===== src/rtl/arrow_lamp_shifter.sv =====
// arrow_lamp_shifter: serialises the parallel lamp vector into an external
// chain of 595-style shift/latch registers.
//   clk, rst_n       : system clock, asynchronous active-low reset
//   lamps            : parallel lamp vector from the decoder
//   start            : refresh request (queued as pending while busy)
//   auto_en          : refresh automatically when lamps differ from last frame
//   blank            : force the lamp bank dark through oe_n
//   sclk/sdata/latch : shift clock, serial data, storage latch strobe
//   oe_n             : chain output enable, active low (combinational)
//   busy/done        : frame in progress / one-cycle completion pulse
module arrow_lamp_shifter #(
    parameter int unsigned N_LAMPS   = 16,
    parameter int unsigned CLK_DIV   = 4,
    parameter bit          MSB_FIRST = 1'b1
) (
    input  logic               clk,
    input  logic               rst_n,
    input  logic [N_LAMPS-1:0] lamps,
    input  logic               start,
    input  logic               auto_en,
    input  logic               blank,
    output logic               sclk,
    output logic               sdata,
    output logic               latch,
    output logic               oe_n,
    output logic               busy,
    output logic               done
);

    localparam int unsigned DIV_W = (CLK_DIV > 1) ? $clog2(CLK_DIV) : 1;
    localparam int unsigned IDX_W = (N_LAMPS > 1) ? $clog2(N_LAMPS) : 1;

    localparam logic [1:0] S_IDLE  = 2'd0;
    localparam logic [1:0] S_SHIFT = 2'd1;
    localparam logic [1:0] S_LATCH = 2'd2;
    localparam logic [1:0] S_DONE  = 2'd3;

    localparam logic [DIV_W-1:0] DIV_LAST = DIV_W'(CLK_DIV - 1);
    localparam logic [IDX_W-1:0] IDX_LAST = IDX_W'(N_LAMPS - 1);

    logic [1:0]         state_q, state_d;
    logic [N_LAMPS-1:0] shadow_q, shadow_d;
    logic [N_LAMPS-1:0] last_sent_q, last_sent_d;
    logic               pending_q, pending_d;
    logic               sent_once_q, sent_once_d;
    logic [IDX_W-1:0]   idx_q, idx_d;
    logic [DIV_W-1:0]   div_q, div_d;
    logic               sclk_q, sclk_d;
    logic               sdata_q, sdata_d;
    logic               latch_q, latch_d;
    logic               busy_q, busy_d;
    logic               done_q, done_d;
    logic               go_c;

    // Map a shift-order index to the lamp bit position.
    function automatic logic [IDX_W-1:0] bit_pos(input logic [IDX_W-1:0] idx);
        return MSB_FIRST ? (IDX_LAST - idx) : idx;
    endfunction

    assign go_c = start | pending_q | (auto_en & (lamps != last_sent_q));

    // State and output registers.
    always_ff @(posedge clk or negedge rst_n) begin
        if (!rst_n) begin
            state_q     <= S_IDLE;
            shadow_q    <= '0;
            last_sent_q <= '0;
            pending_q   <= 1'b0;
            sent_once_q <= 1'b0;
            idx_q       <= '0;
            div_q       <= '0;
            sclk_q      <= 1'b0;
            sdata_q     <= 1'b0;
            latch_q     <= 1'b0;
            busy_q      <= 1'b0;
            done_q      <= 1'b0;
        end else begin
            state_q     <= state_d;
            shadow_q    <= shadow_d;
            last_sent_q <= last_sent_d;
            pending_q   <= pending_d;
            sent_once_q <= sent_once_d;
            idx_q       <= idx_d;
            div_q       <= div_d;
            sclk_q      <= sclk_d;
            sdata_q     <= sdata_d;
            latch_q     <= latch_d;
            busy_q      <= busy_d;
            done_q      <= done_d;
        end
    end

    // Next-state and next-output logic.
    always_comb begin
        state_d     = state_q;
        shadow_d    = shadow_q;
        last_sent_d = last_sent_q;
        pending_d   = pending_q;
        sent_once_d = sent_once_q;
        idx_d       = idx_q;
        div_d       = div_q;
        sclk_d      = sclk_q;
        sdata_d     = sdata_q;
        latch_d     = latch_q;
        busy_d      = busy_q;
        done_d      = 1'b0;

        case (state_q)
            S_IDLE: begin
                busy_d = 1'b0;
                if (go_c) begin
                    state_d     = S_SHIFT;
                    shadow_d    = lamps;
                    last_sent_d = lamps;
                    pending_d   = 1'b0;
                    idx_d       = '0;
                    div_d       = '0;
                    sclk_d      = 1'b0;
                    sdata_d     = lamps[bit_pos('0)];
                    busy_d      = 1'b1;
                end
            end
            S_SHIFT: begin
                if (start) pending_d = 1'b1;
                if (div_q == DIV_LAST) begin
                    div_d = '0;
                    if (!sclk_q) begin
                        sclk_d = 1'b1;
                    end else begin
                        // Falling edge ends a bit; new data only appears while sclk is low.
                        sclk_d = 1'b0;
                        if (idx_q == IDX_LAST) begin
                            state_d = S_LATCH;
                            latch_d = 1'b1;
                        end else begin
                            idx_d   = idx_q + IDX_W'(1);
                            sdata_d = shadow_q[bit_pos(idx_q + IDX_W'(1))];
                        end
                    end
                end else begin
                    div_d = div_q + DIV_W'(1);
                end
            end
            S_LATCH: begin
                if (start) pending_d = 1'b1;
                if (div_q == DIV_LAST) begin
                    div_d   = '0;
                    latch_d = 1'b0;
                    done_d  = 1'b1;
                    state_d = S_DONE;
                end else begin
                    div_d = div_q + DIV_W'(1);
                end
            end
            S_DONE: begin
                if (start) pending_d = 1'b1;
                sent_once_d = 1'b1;
                busy_d      = 1'b0;
                state_d     = S_IDLE;
            end
            default: begin
                state_d = S_IDLE;
            end
        endcase
    end

    assign sclk  = sclk_q;
    assign sdata = sdata_q;
    assign latch = latch_q;
    assign busy  = busy_q;
    assign done  = done_q;
    assign oe_n  = blank | ~sent_once_q;

endmodule


===== config.mk =====
export PLATFORM = ihp-sg13g2
export DESIGN_NAME = arrow_lamp_shifter
export DESIGN_NICKNAME = d
export VERILOG_FILES = /design/src/rtl/arrow_lamp_shifter.sv
export SDC_FILE = /design/constraint.sdc
export NUM_CORES = 1
export LEC_CHECK = 0
export BUFFER_PORTS_ARGS = -buffer_cell sg13g2_buf_4
export CAP_MARGIN = 25
export CORE_MARGIN = 24
export CORE_UTILIZATION = 50
export DETAILED_ROUTE_END_ITERATION = 12
export GPL_TIMING_DRIVEN = 0
export MAX_ROUTING_LAYER = Metal4
export PLACE_DENSITY_LB_ADDON = 0.2
export SLEW_MARGIN = 20
export SYNTH_ARGS = -nofsm -noshare
export SYNTH_HDL_FRONTEND = slang
export SYNTH_SLANG_ARGS = --single-unit

===== constraint.sdc =====
create_clock -name clk -period 3 [get_ports clk]
set_input_delay 0.45 -clock clk [delete_from_list [all_inputs] [get_ports clk]]
set_output_delay 0.45 -clock clk [all_outputs]
set_load 0.03 [all_outputs]

===== ihp-sg13g2_excerpts/config.mk =====
# Excerpt of ihp-sg13g2/config.mk
# The design's config.mk overrides what is set with ?=.
export DONT_USE_CELLS += \
sg13g2_lgcp_1 \
sg13g2_sighold \
sg13g2_slgcp_1 \
sg13g2_dfrbp_2
export IO_PLACER_V ?= Metal2
export IO_PLACER_H ?= Metal3
export MIN_ROUTING_LAYER    ?= Metal2
export MAX_ROUTING_LAYER    ?= Metal5

===== ihp-sg13g2_excerpts/tech.lef =====
# Excerpt of ihp-sg13g2/lef/sg13g2_tech.lef
LAYER Metal2
  TYPE ROUTING ;
  DIRECTION VERTICAL ;
  PITCH 0.48 ;
  WIDTH 0.20 ;
END Metal2
LAYER Metal3
  TYPE ROUTING ;
  DIRECTION HORIZONTAL ;
  PITCH 0.42 ;
  WIDTH 0.20 ;
END Metal3
LAYER Metal4
  TYPE ROUTING ;
  DIRECTION VERTICAL ;
  PITCH 0.48 ;
  WIDTH 0.20 ;
END Metal4
LAYER Metal5
  TYPE ROUTING ;
  DIRECTION HORIZONTAL ;
  PITCH 0.42 ;
  WIDTH 0.20 ;
END Metal5
# Excerpt of ihp-sg13g2/lef/sg13g2_stdcell.lef
SITE CoreSite
  CLASS CORE ;
  SIZE 0.48 BY 3.78 ;
END CoreSite

===== ihp-sg13g2_excerpts/setRC.tcl =====
# Excerpt of ihp-sg13g2/setRC.tcl
# kohm/um and pF/um, for estimates until the routed wires are extracted.
set_layer_rc -layer Metal2 -resistance 2.53519E-03 -capacitance 1.69121E-04
set_layer_rc -layer Metal3 -resistance 1.54329E-03 -capacitance 1.82832E-04
set_layer_rc -layer Metal4 -resistance 6.31424E-04 -capacitance 1.66454E-04
set_layer_rc -layer Metal5 -resistance 6.84051E-04 -capacitance 8.57431E-05
set_wire_rc -signal -resistance 2.07259E-03 -capacitance 1.73072E-04
set_wire_rc -clock -resistance 2.48603E-03 -capacitance 1.44812E-04

===== ihp-sg13g2_excerpts/cells.lib =====
/* Excerpt of the cell library that the flow read, with its values unchanged. It holds, for a
   selection of cell families, the type with the most total area after synthesis of run 1. It also
   covers part of the worst setup path after synthesis of run 1. Delay tables are given for some
   arcs of that path. Of an arc's conditions, only those that set its delay on the path are kept.
   The other tables are samples, cut to their first index points. Other cells, attributes and tables
   are omitted. */
/* ihp-sg13g2/lib/sg13g2_stdcell_typ_1p20V_25C.lib */
library (sg13g2_stdcell_typ_1p20V_25C) {
  delay_model : table_lookup;
  capacitive_load_unit (1,pf);
  leakage_power_unit : "1pW";
  time_unit : "1ns";
  voltage_unit : "1V";
  nom_temperature : 25;
  nom_voltage : 1.2;
  operating_conditions (sg13g2_stdcell_typ_1p20V_25C) {
    process : 1;
    temperature : 25;
    voltage : 1.2;
  }
  power_lut_template (POWER_7x7ds1) {
    variable_1 : input_transition_time;
    variable_2 : total_output_net_capacitance;
  }
  lu_table_template (TIMING_DELAY_7x7ds1) {
    variable_1 : input_net_transition;
    variable_2 : total_output_net_capacitance;
  }
  power_lut_template (passive_POWER_7x1ds1) {
    variable_1 : input_transition_time;
  }
  cell (sg13g2_dfrbpq_1) {
    area : 48.9888;
    cell_leakage_power : 510.516;
    pin (Q) {
      direction : "output";
      function : "IQ";
    }
    pin (CLK) {
      direction : "input";
      capacitance : 0.00276968;
      internal_power () {
        rise_power (passive_POWER_7x1ds1) {
          index_1 ("0.0186, 0.0966");
          values ( \
            "0.0110468, 0.0106605" \
          );
        }
      }
    }
    pin (D) {
      direction : "input";
      capacitance : 0.00141962;
    }
    pin (RESET_B) {
      direction : "input";
      capacitance : 0.00508666;
    }
    ff (IQ,IQN) {
      clear : "RESET_B'";
      clocked_on : "CLK";
      next_state : "D";
    }
  }
  cell (sg13g2_mux2_1) {
    area : 18.144;
    cell_leakage_power : 246.339;
    pin (X) {
      direction : "output";
      function : "(!S*A0)+(S*A1)";
      timing () {
        related_pin : "S";
        timing_sense : negative_unate;
        timing_type : combinational;
        when : "(A0 * !A1)";
        cell_rise (TIMING_DELAY_7x7ds1) {
          index_1 ("0.0186, 0.0966, 0.174, 0.3294, 0.6408, 1.263, 2.5074");
          index_2 ("0.001, 0.0234, 0.039, 0.0648, 0.108, 0.18, 0.3");
          values ( \
            "0.115562, 0.184804, 0.228487, 0.300162, 0.420002, 0.619189, 0.950864", \
            "0.148863, 0.218209, 0.261906, 0.333675, 0.453421, 0.652689, 0.984593", \
            "0.169573, 0.238893, 0.282511, 0.354227, 0.473924, 0.673092, 1.00505", \
            "0.198968, 0.268352, 0.312032, 0.383808, 0.503451, 0.702602, 1.03451", \
            "0.239616, 0.309238, 0.352924, 0.424786, 0.544443, 0.743686, 1.07545", \
            "0.291374, 0.361519, 0.405289, 0.477068, 0.596893, 0.796155, 1.12786", \
            "0.354329, 0.426147, 0.46997, 0.541779, 0.661602, 0.861093, 1.19323" \
          );
        }
      }
      internal_power () {
        related_pin : "S";
        rise_power (POWER_7x7ds1) {
          index_1 ("0.0186, 0.0966");
          index_2 ("0.001, 0.0234");
          values ( \
            "0.00907677, 0.00945737", \
            "0.00898543, 0.00934673" \
          );
        }
      }
    }
    pin (A0) {
      direction : "input";
      capacitance : 0.00278055;
    }
    pin (A1) {
      direction : "input";
      capacitance : 0.00288461;
    }
    pin (S) {
      direction : "input";
      capacitance : 0.00505031;
    }
  }
  cell (sg13g2_nor4_2) {
    area : 21.7728;
    pin (Y) {
      direction : "output";
      function : "!(A+B+C+D)";
      timing () {
        related_pin : "A";
        timing_sense : negative_unate;
        timing_type : combinational;
        cell_rise (TIMING_DELAY_7x7ds1) {
          index_1 ("0.0186, 0.0966, 0.174, 0.3294, 0.6408, 1.263, 2.5074");
          index_2 ("0.001, 0.0468, 0.078, 0.1296, 0.216, 0.36, 0.6");
          values ( \
            "0.111204, 0.386114, 0.570494, 0.875226, 1.38517, 2.23498, 3.65122", \
            "0.13666, 0.41212, 0.597162, 0.9026, 1.41326, 2.26325, 3.67965", \
            "0.153314, 0.431654, 0.616906, 0.92241, 1.43355, 2.28362, 3.69974", \
            "0.175937, 0.465974, 0.651832, 0.95763, 1.47227, 2.31937, 3.73643", \
            "0.202236, 0.523651, 0.715443, 1.02435, 1.53574, 2.3867, 3.80406", \
            "0.226634, 0.61119, 0.819002, 1.14323, 1.66535, 2.51877, 3.93516", \
            "0.251214, 0.738489, 0.981652, 1.3404, 1.89618, 2.77534, 4.20275" \
          );
        }
      }
    }
    pin (A) {
      direction : "input";
      capacitance : 0.00575888;
    }
    pin (B) {
      direction : "input";
      capacitance : 0.00571716;
    }
    pin (C) {
      direction : "input";
      capacitance : 0.00567206;
    }
    pin (D) {
      direction : "input";
      capacitance : 0.00553397;
    }
  }
  cell (sg13g2_xnor2_1) {
    area : 14.5152;
    cell_leakage_power : 194.767;
    pin (Y) {
      direction : "output";
      function : "!(A^B)";
    }
    pin (A) {
      direction : "input";
      capacitance : 0.00562179;
    }
    pin (B) {
      direction : "input";
      capacitance : 0.00508831;
    }
  }
}

Use of the excerpt's cells after synthesis of run 1
{"cell_type": "dfrbpq_1", "n": 31, "total_area_um2": 1518.7}
{"cell_type": "mux2_1", "n": 21, "total_area_um2": 381.0}
{"cell_type": "xnor2_1", "n": 16, "total_area_um2": 232.2}
{"cell_type": "nor4_2", "n": 1, "total_area_um2": 21.8}
{"cell_type": "types not in the excerpt (20)", "n": 90, "total_area_um2": 899.9}
{"cell_type": "total", "n": 159, "total_area_um2": 3053.6}

Cell delays on the worst setup path before layout of run 1
Ideal clock, no wire load.
{"block": "synth_launch", "kind": "input port to flip-flop", "port_arrival_ns": 0.4500}
{"cell_type": "xnor2_1", "arc": "A->Y", "edges": "rise->rise", "in_slew_ns": 0.0000, "fanout": 1, "output_load_pF": 0.0031, "arc_delay_ns": 0.0720}
{"cell_type": "nand4_1", "arc": "C->Y", "edges": "rise->fall", "in_slew_ns": 0.0620, "fanout": 1, "output_load_pF": 0.0058, "arc_delay_ns": 0.1323}
{"cell_type": "nor4_2", "arc": "A->Y", "edges": "fall->rise", "in_slew_ns": 0.1061, "fanout": 5, "output_load_pF": 0.0175, "arc_delay_ns": 0.2381}
{"cell_type": "o21ai_1", "arc": "A1->Y", "edges": "rise->fall", "in_slew_ns": 0.2112, "fanout": 1, "output_load_pF": 0.0036, "arc_delay_ns": 0.1090}
{"cell_type": "buf_4", "arc": "A->X", "edges": "fall->fall", "in_slew_ns": 0.0633, "fanout": 10, "output_load_pF": 0.0618, "arc_delay_ns": 0.1264}
{"cell_type": "buf_16", "arc": "A->X", "edges": "fall->fall", "in_slew_ns": 0.0614, "fanout": 10, "output_load_pF": 0.0436, "arc_delay_ns": 0.0911}
{"cell_type": "mux2_1", "arc": "S->X", "edges": "fall->rise", "in_slew_ns": 0.0255, "fanout": 1, "output_load_pF": 0.0014, "arc_delay_ns": 0.1198}
{"block": "synth_path_end", "t_arrival_ns": 1.3387, "required_ns": 2.8827, "path_slack_ns": 1.5439}

==> results.cfg, run 1 <==
[status]
outcome = finished, final reports clean

[final_layout]
fill_cells = 305
area_growth_pct = 19.2
mostFrequentLayoutCells = buf_4, dfrbpq_1, mux2_1
layout-drive-gt1-share_pct = 18.5
fin_util_pct = 61.9
num_antenna_cells = 0
mostFrequentLayoutCell = buf_4
finalNetCount = 227

[drt]
drt-wirelength-per-cell_um = 26.8
drt-total-wl_mm = 5.50
drc = 0
route.vias.total = 1303
ant_nets = 0
drt-pass1-iter-count = 4
via_per_inst = 6.36
first_iter_violations = 76

[sta]
hold_slack_ns = 0.292
hold_viol = 0
finClkSkew_ns = 0.00653
setup_viol = 0
max_freq_ghz = 0.518
drv_fanout = 0
period_needed_ns = 1.93
slew_violations = 0
tns_ns = 0
slew-limit-headroom_pct = 88.7
fin_crit_sh_pct = 64.3
worst_slew_pin_slew_ns = 0.285
rsz0062_at_grt = false

[placed_design]
gp_congestion = 0.602
dp_hpwl_mm = 4.34
numPortBuffers = 26

[clock_network]
cts_setup_buffers = 0
cts_buffers = 9
clock_sinks = 31
insertion_delay_ns = 0.22
cts_tree = built
root_buffer = buf_4
htreeDepth = 3
cts.hold.buffers_added = 0
path_clk_slew_ns = 0.04
cts_max_path_buffers = 2
cts_resized = 0

[grt]
grt.total_usage_pct = 7.20
grt_pass1_wl_mm = 8.88
busiest_layer = Metal2
grt_overflow = 0
antenna_found_initial = 0
grt_pass1_vias = 1406
metal4_usage_pct = 0.236
grt_max_degree = 9
use_metal3_pct = 7.89
grtUsagemetal2_pct = 13.2

[synth]
yosys_warnings = 1
ys_seq_area_share_pct = 49.7
postSynthCellCount = 159
ys_seq_elements = 31
yosys.cell_types.count = 24
avgSynthCellArea_um2 = 19.2
synth_nets = 180
synth_area_mm2 = 0.00305

[setup_path]
cpMaxStageDelayCell = nor4_2
cp_max_fo = 8
critPathKind = input pin to register
path_cells = buf_4 -> xnor2_1 -> nand4_1 -> nor4_2 -> o21ai_1 -> buf_4 -> buf_1 -> buf_16 -> buf_1 -> mux2_1
worstPathRequired_ns = 3.10
max_stage_delay_ns = 0.26
worstSetupEndpointType = register
start_kind = input pin
cp.arrival_ns = 2.03

[power]
seqPwrFrac_pct = 53.0
comb_power_share_pct = 35.1
irDropWorstVdd_mv = 3.46
sw_frac_of_total_pct = 26.3
p_clk_share_pct = 12.0
p_sw_uw = 450
p_int_mw = 1.26
p_leak_nw = 163
p_per_area_mw_per_mm2 = 470
total_power_mw = 1.71

[floorplanning]
initial_core_util_pct = 51.9
die_y_um = 126
ios = 27
core_mm2 = 0.00588
taps = 0
dieWidth_um = 126
rows = 20
die_area_mm2 = 0.0159

[job]
drv_cap = 0

[hold_path]
holdCritPathClass = register to register
==> cell families after synthesis <==
family | share of synthesized area, %
AO/OA/AOI/OAI | 7.96
XOR/XNOR | 7.61
buffers and inverters | 4.69
flip-flops | 49.7
multiplexers | 16.2
AND/OR/NAND/NOR | 13.8
==> flip-flops by register name (all words and copies together) (netlist names) <==
register	count
state_q	2
sent_once_q	1
latch	1
sclk	1
busy	1
div_q	2
sdata	1
pending_q	1
last_sent_q	16
idx_q	4
done	1
==> per-layer routing <==
metal	routed length, um	vias to the layer above	part of all wire, %
Metal1	-	675	-
Metal2	2880	587	52
Metal3	2430	41	44
Metal4	192	0	3.5
Metal5	0	-	0
==> power groups by stage <==
stage                     Clock, mW  Sequential [mW]  Combinational, mW
final                         0.205            0.906              0.600
after global placement            0            0.903              0.565
after detailed placement          0            0.913              0.596
after CTS                     0.210            0.907              0.599
after global routing          0.228            0.926              0.652
after floorplan                   0            0.897              0.443
==> metrics by stage <==
step | area [um2] | cells | setup slack, ns
after CTS | 3640 | 205 | 1.07
after floorplan | 3050 | 159 | 1.54
after global routing | 3640 | 205 | 0.909
after global placement | 3430 | 185 | 1.30
after detailed placement | 3500 | 195 | 0.842
final | 3640 | 205 | 1.07
==> synthesized netlist by cell type <==
cell	number	share of area, %
nor2_1	10	2.4
nand2_1	10	2.4
a22oi_1	2	0.71
nor3_1	5	1.5
dfrbpq_1	31	50
a21oi_1	6	1.8
nor4_2	1	0.71
o21ai_1	14	4.2
buf_1	4	0.95
xnor2_1	16	7.6
mux4_1	3	3.7
nor2b_1	1	0.30
and4_1	1	0.48
a21o_1	2	0.83
or3_1	1	0.42
a221oi_1	1	0.48
nand2b_1	4	1.2
inv_1	10	1.8
nand3_1	6	1.8
mux2_1	21	12
nand4_1	5	1.8
or2_1	3	0.89
buf_4	1	0.48
buf_16	1	1.5
==> worst max-delay path: cells and delay by family <==
| kind | cells | cell delay (ns) |
|---|---|---|
| buf+inv | 5 | 0.72 |
| compound gates | 1 | 0.13 |
| mux | 1 | 0.19 |
| simple gates | 2 | 0.45 |
| xor+xnor | 1 | 0.09 |
==> worst paths after layout <==
kind | from | to | slack, ns | depth (start not counted)
setup / recovery | lamps[15] | last_sent_q[15] | 1.07 | 10
hold reg to reg | sent_once_q | sent_once_q | 0.29 | 1
setup reg to reg | state_q[0] | last_sent_q[15] | 1.08 | 10
max in group asynchronous | rst_n | last_sent_q[8] | 1.86 | 4
hold / removal | sent_once_q | sent_once_q | 0.29 | 1
min in group asynchronous | rst_n | last_sent_q[7] | 0.60 | 2
==> area by class of cell <==
cell class | instances | area (um2) | share of cell area (%)
repair buffers | 36 | 450 | 12.4
flip-flops and latches | 31 | 1520 | 41.7
clock inverters | 1 | 5.44 | 0.150
plain buffers | 6 | 88.9 | 2.44
inverters | 10 | 54.4 | 1.50
multi-input cells | 112 | 1390 | 38.2
clock buffers | 9 | 131 | 3.59
Power figures use the tool's default switching activity.
==> inputs of run 2 (changes only) <==
==> constraint.sdc (replaced) <==
create_clock -name clk -period 1.8 [get_ports clk]
set_input_delay 0.27 -clock clk [delete_from_list [all_inputs] [get_ports clk]]
set_output_delay 0.27 -clock clk [all_outputs]
set_load 0.03 [all_outputs]
==> run 2 against run 1 <==
First-iteration DRC count rose by 6.6%. Setup slack got worse by 0.89 ns. Via count fell by 0.54%. Design area rose by 0.40%. Die area did not move. Clock skew rose by 0.0013 ns. Clock-buffer cell count did not move. Critical path type is now register to register. Largest power group unchanged.
==> results.cfg, run 2 (synthesized netlist as in run 1, its figures left out) <==
[setup_path]
critPathKind = register to register
cp-endpoint = last_sent_q[15]
rr_startpoint = state_q[0]
r2r_slack_ns = 0.18
path_cells = buf_1 -> buf_1 -> nor2_2 -> nand2_1 -> o21ai_1 -> buf_4 -> buf_2 -> buf_16 -> buf_2 -> mux2_1
worstPathRequired_ns = 1.90
rr_worst_depth = 10
startpoint = state_q[0]
max_stage_delay_ns = 0.19
cp_max_fo = 8
r2r-end = last_sent_q[15]
start_kind = register
cp.arrival_ns = 1.72
worstSetupEndpointType = register
cpMaxStageDelayCell = mux2_1

[drt]
first_iter_violations = 81
via_per_inst = 6.29
ant_nets = 0
drt-total-wl_mm = 5.54
drt-wirelength-per-cell_um = 26.9
drt-pass1-iter-count = 4
route.vias.total = 1296
drc = 0

[power]
comb_power_share_pct = 35.1
irDropWorstVdd_mv = 5.76
p_per_area_mw_per_mm2 = 782
p_sw_uw = 754
p_leak_nw = 162
p_int_mw = 2.11
seqPwrFrac_pct = 52.8
total_power_mw = 2.86
sw_frac_of_total_pct = 26.4
p_clk_share_pct = 12.0

[final_layout]
fin_util_pct = 62.2
fin_cells = 206
area_growth_pct = 19.7
top_register = last_sent_q
mostFrequentLayoutCells = buf_4, dfrbpq_1, mux2_1
fill_cells = 306
mostFrequentLayoutCell = buf_4
seq_area_mm2 = 0.00152
multi_input_area_mm2 = 0.00140
finalNetCount = 228
num_antenna_cells = 0
fin_area_mm2 = 0.00365
top_regs = last_sent_q (16), idx_q (4)
layout-drive-gt1-share_pct = 19.9
largest_reg_flops = 16

[sta]
drv_fanout = 0
setup_ws_ns = 0.183
finClkSkew_ns = 0.00782
max_freq_ghz = 0.618
slew_violations = 0
setup_viol = 0
slew-limit-headroom_pct = 89.5
rsz0062_at_grt = false
hold_slack_ns = 0.244
fin_crit_sh_pct = 89.9
worst_slew_pin_slew_ns = 0.264
period_needed_ns = 1.62
tns_ns = 0
hold_viol = 0

[placed_design]
placed_area_mm2 = 0.00350
place_inst = 195
numPortBuffers = 26
dp_hpwl_mm = 4.34
dpl_worst_slack_ns = -0.178
gp_congestion = 0.602

[hold_path]
hold_start = lamps[3]
holdCritPathClass = input pin to register

[grt]
grt.total_usage_pct = 7.20
grt_max_degree = 9
antenna_found_initial = 0
grt_pass1_vias = 1404
grt_overflow = 0
grt_pass1_wl_mm = 8.89

[status]
outcome = finished, final reports clean

[job]
drv_cap = 0

[clock_network]
cts_buffers = 9
insertion_delay_ns = 0.22
clock_sinks = 31
htreeDepth = 3
cts.hold.buffers_added = 0
cts_max_path_buffers = 2
cts_tree = built
path_clk_slew_ns = 0.04
root_buffer = buf_4

[floorplanning]
die_area_mm2 = 0.0159
die_y_um = 126
taps = 0
core_mm2 = 0.00588
dieWidth_um = 126
initial_core_util_pct = 51.9
ios = 27
rows = 20
## run 2: critical path: cells and delay by family, from the launching register on
kind | cells | cell delay [ns]
AO/OA/AOI/OAI | 1 | 0.11
AND/OR/NAND/NOR | 2 | 0.24
flip-flops | 1 | 0.17
multiplexers | 1 | 0.19
buffers and inverters | 6 | 0.79
## run 2: power groups by stage
| stage | Combinational (mW) | Sequential, mW | Clock (mW) |
|---|---|---|---|
| floorplan | 0.739 | 1.50 | 0 |
| global placement | 0.942 | 1.51 | 0 |
| detailed placement | 0.993 | 1.52 | 0 |
| CTS | 0.998 | 1.51 | 0.350 |
| global route | 1.09 | 1.54 | 0.380 |
| finish | 1.00 | 1.51 | 0.344 |
## run 2: layout make-up
class	instances	share of cell area (%)
Sequential cell	31	41.6
Multi-Input combinational cell	112	38.2
Timing Repair Buffer	37	12.6
Clock buffer	9	3.57
Buffer	6	2.43
Inverter	10	1.49
Clock inverter	1	0.149
## run 2: what timing repair did
| item | 4_1_cts | 5_1_grt |
|---|---|---|
| pin swaps | 0 | 1 |
| gates cloned | 0 | 0 |
| resized for setup | 1 | 2 |
| endpoints found under the setup margin | 7 | 8 |
| setup buffers | 0 | 1 |
## run 2: metal layers
| metal | vias up | part of all wire (%) | track usage [%] | wire [um] |
|---|---|---|---|---|
| Metal5 | - | 0 | - | 0 |
| Metal4 | 0 | 3.1 | 0.236 | 171 |
| Metal3 | 42 | 44 | 7.89 | 2430 |
| Metal2 | 577 | 53 | 13.2 | 2940 |
| Metal1 | 677 | - | - | - |
## run 2: how the worst min path moves through the flow
stage	to	slack, ns	cells past startpoint
5_1_grt	last_sent_q[11]	0.23	2
6_report	last_sent_q[3]	0.24	2
2_1_floorplan	sent_once_q	0.27	1
3_3_place_gp	sent_once_q	0.27	1
3_5_place_dp	sent_once_q	0.28	1
4_1_cts	last_sent_q[3]	0.24	2
==> inputs of run 3 (changes only) <==
--- a/config.mk
+++ b/config.mk
@@ -5,9 +5,9 @@
 export SDC_FILE = /design/constraint.sdc
 export NUM_CORES = 1
 export LEC_CHECK = 0
+export ABC_AREA = 1
 export BUFFER_PORTS_ARGS = -buffer_cell sg13g2_buf_4
 export CAP_MARGIN = 25
-export CORE_MARGIN = 24
 export CORE_UTILIZATION = 50
 export DETAILED_ROUTE_END_ITERATION = 12
 export GPL_TIMING_DRIVEN = 0
==> run 3 against run 2 <==
Clock power about the same. Critical endpoint is now last_sent_q[11]. Maximum frequency up 1.3%. Sequential power down 40%. Flip-flop and latch count unchanged. Critical path type unchanged. Combinational power down 95%. Hold slack better by 0.0026 ns. Routed wire length down 0.61%.
==> results.cfg, run 3 <==
[grt]
grt_pass1_wl_mm = 9.14
grt_max_degree = 9
grt_overflow = 0
grt_pass1_vias = 1433
grt.total_usage_pct = 9.07
antenna_found_initial = 0

[drt]
drt-pass1-iter-count = 4
drt-total-wl_mm = 5.50
first_iter_violations = 66
via_per_inst = 5.74
drc = 0
wl_metal4_um = 62
ant_nets = 0
drt-wirelength-per-cell_um = 22.9
wl_metal3_mm = 2.36
wl_metal2_mm = 3.08
route.vias.total = 1378

[clock_network]
root_buffer = buf_4
cts_max_path_buffers = 2
path_clk_slew_ns = 0.04
clock_sinks = 31
cts_tree = built
cts.hold.buffers_added = 0
htreeDepth = 3
insertion_delay_ns = 0.22
cts_buffers = 9
cts_setup_buffers = 0

[synth]
ys_seq_area_share_pct = 48.3
synth_top_area_share_pct = 48.3
yosys.cell_types.count = 19
synth_area_mm2 = 0.00314
synthMuxAreaShare_pct = 9.17
yosys_warnings = 1
synth_common_cells = nand2_1, dfrbpq_1, nor2_1, xor2_1, nand3_1
avgSynthCellArea_um2 = 16.0
synth_comb_area_leader = simple AND/OR/NAND/NOR gates
synth_flop_cell = dfrbpq_1
synth_top_cell_by_area = dfrbpq_1
synthSimpleGateAreaFrac_pct = 27.5
synth-xor-area-share_pct = 7.85
yosysMostFrequentCell = nand2_1
ys_seq_elements = 31
postSynthCellCount = 196
synth_area_leaders = dfrbpq_1, nand2_1, xor2_1, nor2_1, mux2_2
synth_nets = 217
synth-compound-area-share_pct = 2.89

[final_layout]
finalNetCount = 262
fin_util_pct = 62.5
mostFrequentLayoutCells = nand2_1, buf_4, dfrbpq_1
largest_reg_flops = 16
top_register = last_sent_q
fill_cells = 320
mostFrequentLayoutCell = nand2_1
layout-drive-gt1-share_pct = 22.9
top_regs = last_sent_q (16), idx_q (4)
num_antenna_cells = 0
area_growth_pct = 18.3

[sta]
finClkSkew_ns = 0.00470
slew_violations = 0
max_freq_ghz = 0.626
setup_viol = 0
period_needed_ns = 1.60
worst_slew_pin_slew_ns = 0.245
rsz0062_at_grt = false
fin_crit_sh_pct = 88.7
slew-limit-headroom_pct = 90.2
drv_fanout = 0
tns_ns = 0
hold_viol = 0

[setup_path]
path_buf_inv = 4
path_depth = 13
critPathKind = register to register
r2r-end = last_sent_q[11]
startpoint = last_sent_q[12]
rr_worst_depth = 13
cpMaxStageDelayCell = dfrbpq_1
max_stage_delay_ns = 0.20
cp.arrival_ns = 1.70
start_kind = register
rr_startpoint = last_sent_q[12]
worstPathRequired_ns = 1.91
path_cells = xor2_1 -> nor2_1 -> nand2_1 -> nor2_1 -> nand2_1 -> nand2_1 -> nand2_2 -> nand2_2 -> buf_8 -> buf_2 -> buf_8 -> buf_2 -> mux2_2
cpMostUsedCell = nand2_1
critPathTopFamily = buffers and inverters
cp-endpoint = last_sent_q[11]
worstSetupEndpointType = register
r2r_slack_ns = 0.20
cp_max_fo = 8

[floorplanning]
core_mm2 = 0.00595
ios = 27
taps = 0
die_y_um = 114
die_area_mm2 = 0.0131
dieWidth_um = 114
rows = 20
initial_core_util_pct = 52.8

[power]
p_int_mw = 1.12
irDropWorstVdd_mv = 2.69
p_sw_uw = 182
sw_frac_of_total_pct = 14.0
p_leak_nw = 162
seqPwrFrac_pct = 69.6
p_clk_share_pct = 26.4
p_per_area_mw_per_mm2 = 351
comb_power_share_pct = 4.0

[status]
outcome = finished, final reports clean

[placed_design]
numPortBuffers = 26
dp_hpwl_mm = 4.36
gp_congestion = 0.606

[hold_path]
holdCritPathClass = input pin to register

[job]
drv_cap = 0
-- run 3: per-layer routing --
metal / share of wire (%) / track usage [%] / vias up
Metal5: 0 / - / -
Metal1: - / - / 739
Metal2: 56 / 17.1 / 621
Metal3: 43 / 9.84 / 18
Metal4: 1.1 / 0 / 0
-- run 3: power groups by stage --
stage	combinational, mW	sequential (mW)	clock [mW]
after global routing	0.0563	0.907	0.382
final	0.0524	0.908	0.344
after floorplan	0.0114	0.918	0
after detailed placement	0.0524	0.918	0
after global placement	0.0480	0.918	0
after CTS	0.0527	0.908	0.351
-- run 3: layout make-up --
| type | instances | area [um2] | share of cell area (%) |
|---|---|---|---|
| clock inverters | 1 | 5.44 | 0.146 |
| plain buffers | 3 | 70.8 | 1.90 |
| repair buffers | 34 | 439 | 11.8 |
| clock buffers | 9 | 131 | 3.51 |
| flip-flops and latches | 31 | 1520 | 40.8 |
| multi-input cells | 150 | 1490 | 40.0 |
| inverters | 12 | 65.3 | 1.76 |
-- run 3: logic make-up (layout without fill, tap and decap cells) --
kind of cell	Yosys count	count (layout)
AOI/OAI and AO/OA	10	10
xor gates and xnor gates	17	17
buffers and inverters	15	59
DFF	31	31
muxes	15	15
and+or+nand+nor	108	108
-- run 3: repair_timing --
| item | 4_1_cts | 5_1_grt |
|---|---|---|
| pin swaps | 0 | 0 |
| gates cloned | 0 | 0 |
| resized for setup | 1 | 1 |
| endpoints found under the setup margin | 6 | 2 |
-- run 3: stage by stage --
| stage | std cells | cell area, um2 | total power [mW] | setup WS, ns | hold slack (ns) |
|---|---|---|---|---|---|
| 6_report | 240 | 3720 | 1.30 | 0.203 | 0.246 |
| 3_5_place_dp | 230 | 3580 | 0.970 | -0.143 | 0.279 |
| 5_1_grt | 240 | 3720 | 1.34 | 0.0968 | 0.224 |
| 4_1_cts | 240 | 3720 | 1.31 | 0.106 | 0.236 |
| 3_3_place_gp | 222 | 3520 | 0.966 | 0.408 | 0.276 |
| 2_1_floorplan | 196 | 3140 | 0.930 | 0.623 | 0.263 |
-- run 3: worst min-delay path by stage --
stage                      startpoint               to  slack, ns  cells past startpoint
after global routing         lamps[8]   last_sent_q[8]       0.22                      2
final                       lamps[14]  last_sent_q[14]       0.25                      2
after detailed placement  sent_once_q      sent_once_q       0.28                      1
after global placement    sent_once_q      sent_once_q       0.28                      1
after CTS                   lamps[15]  last_sent_q[15]       0.24                      3
after floorplan           sent_once_q      sent_once_q       0.26                      1
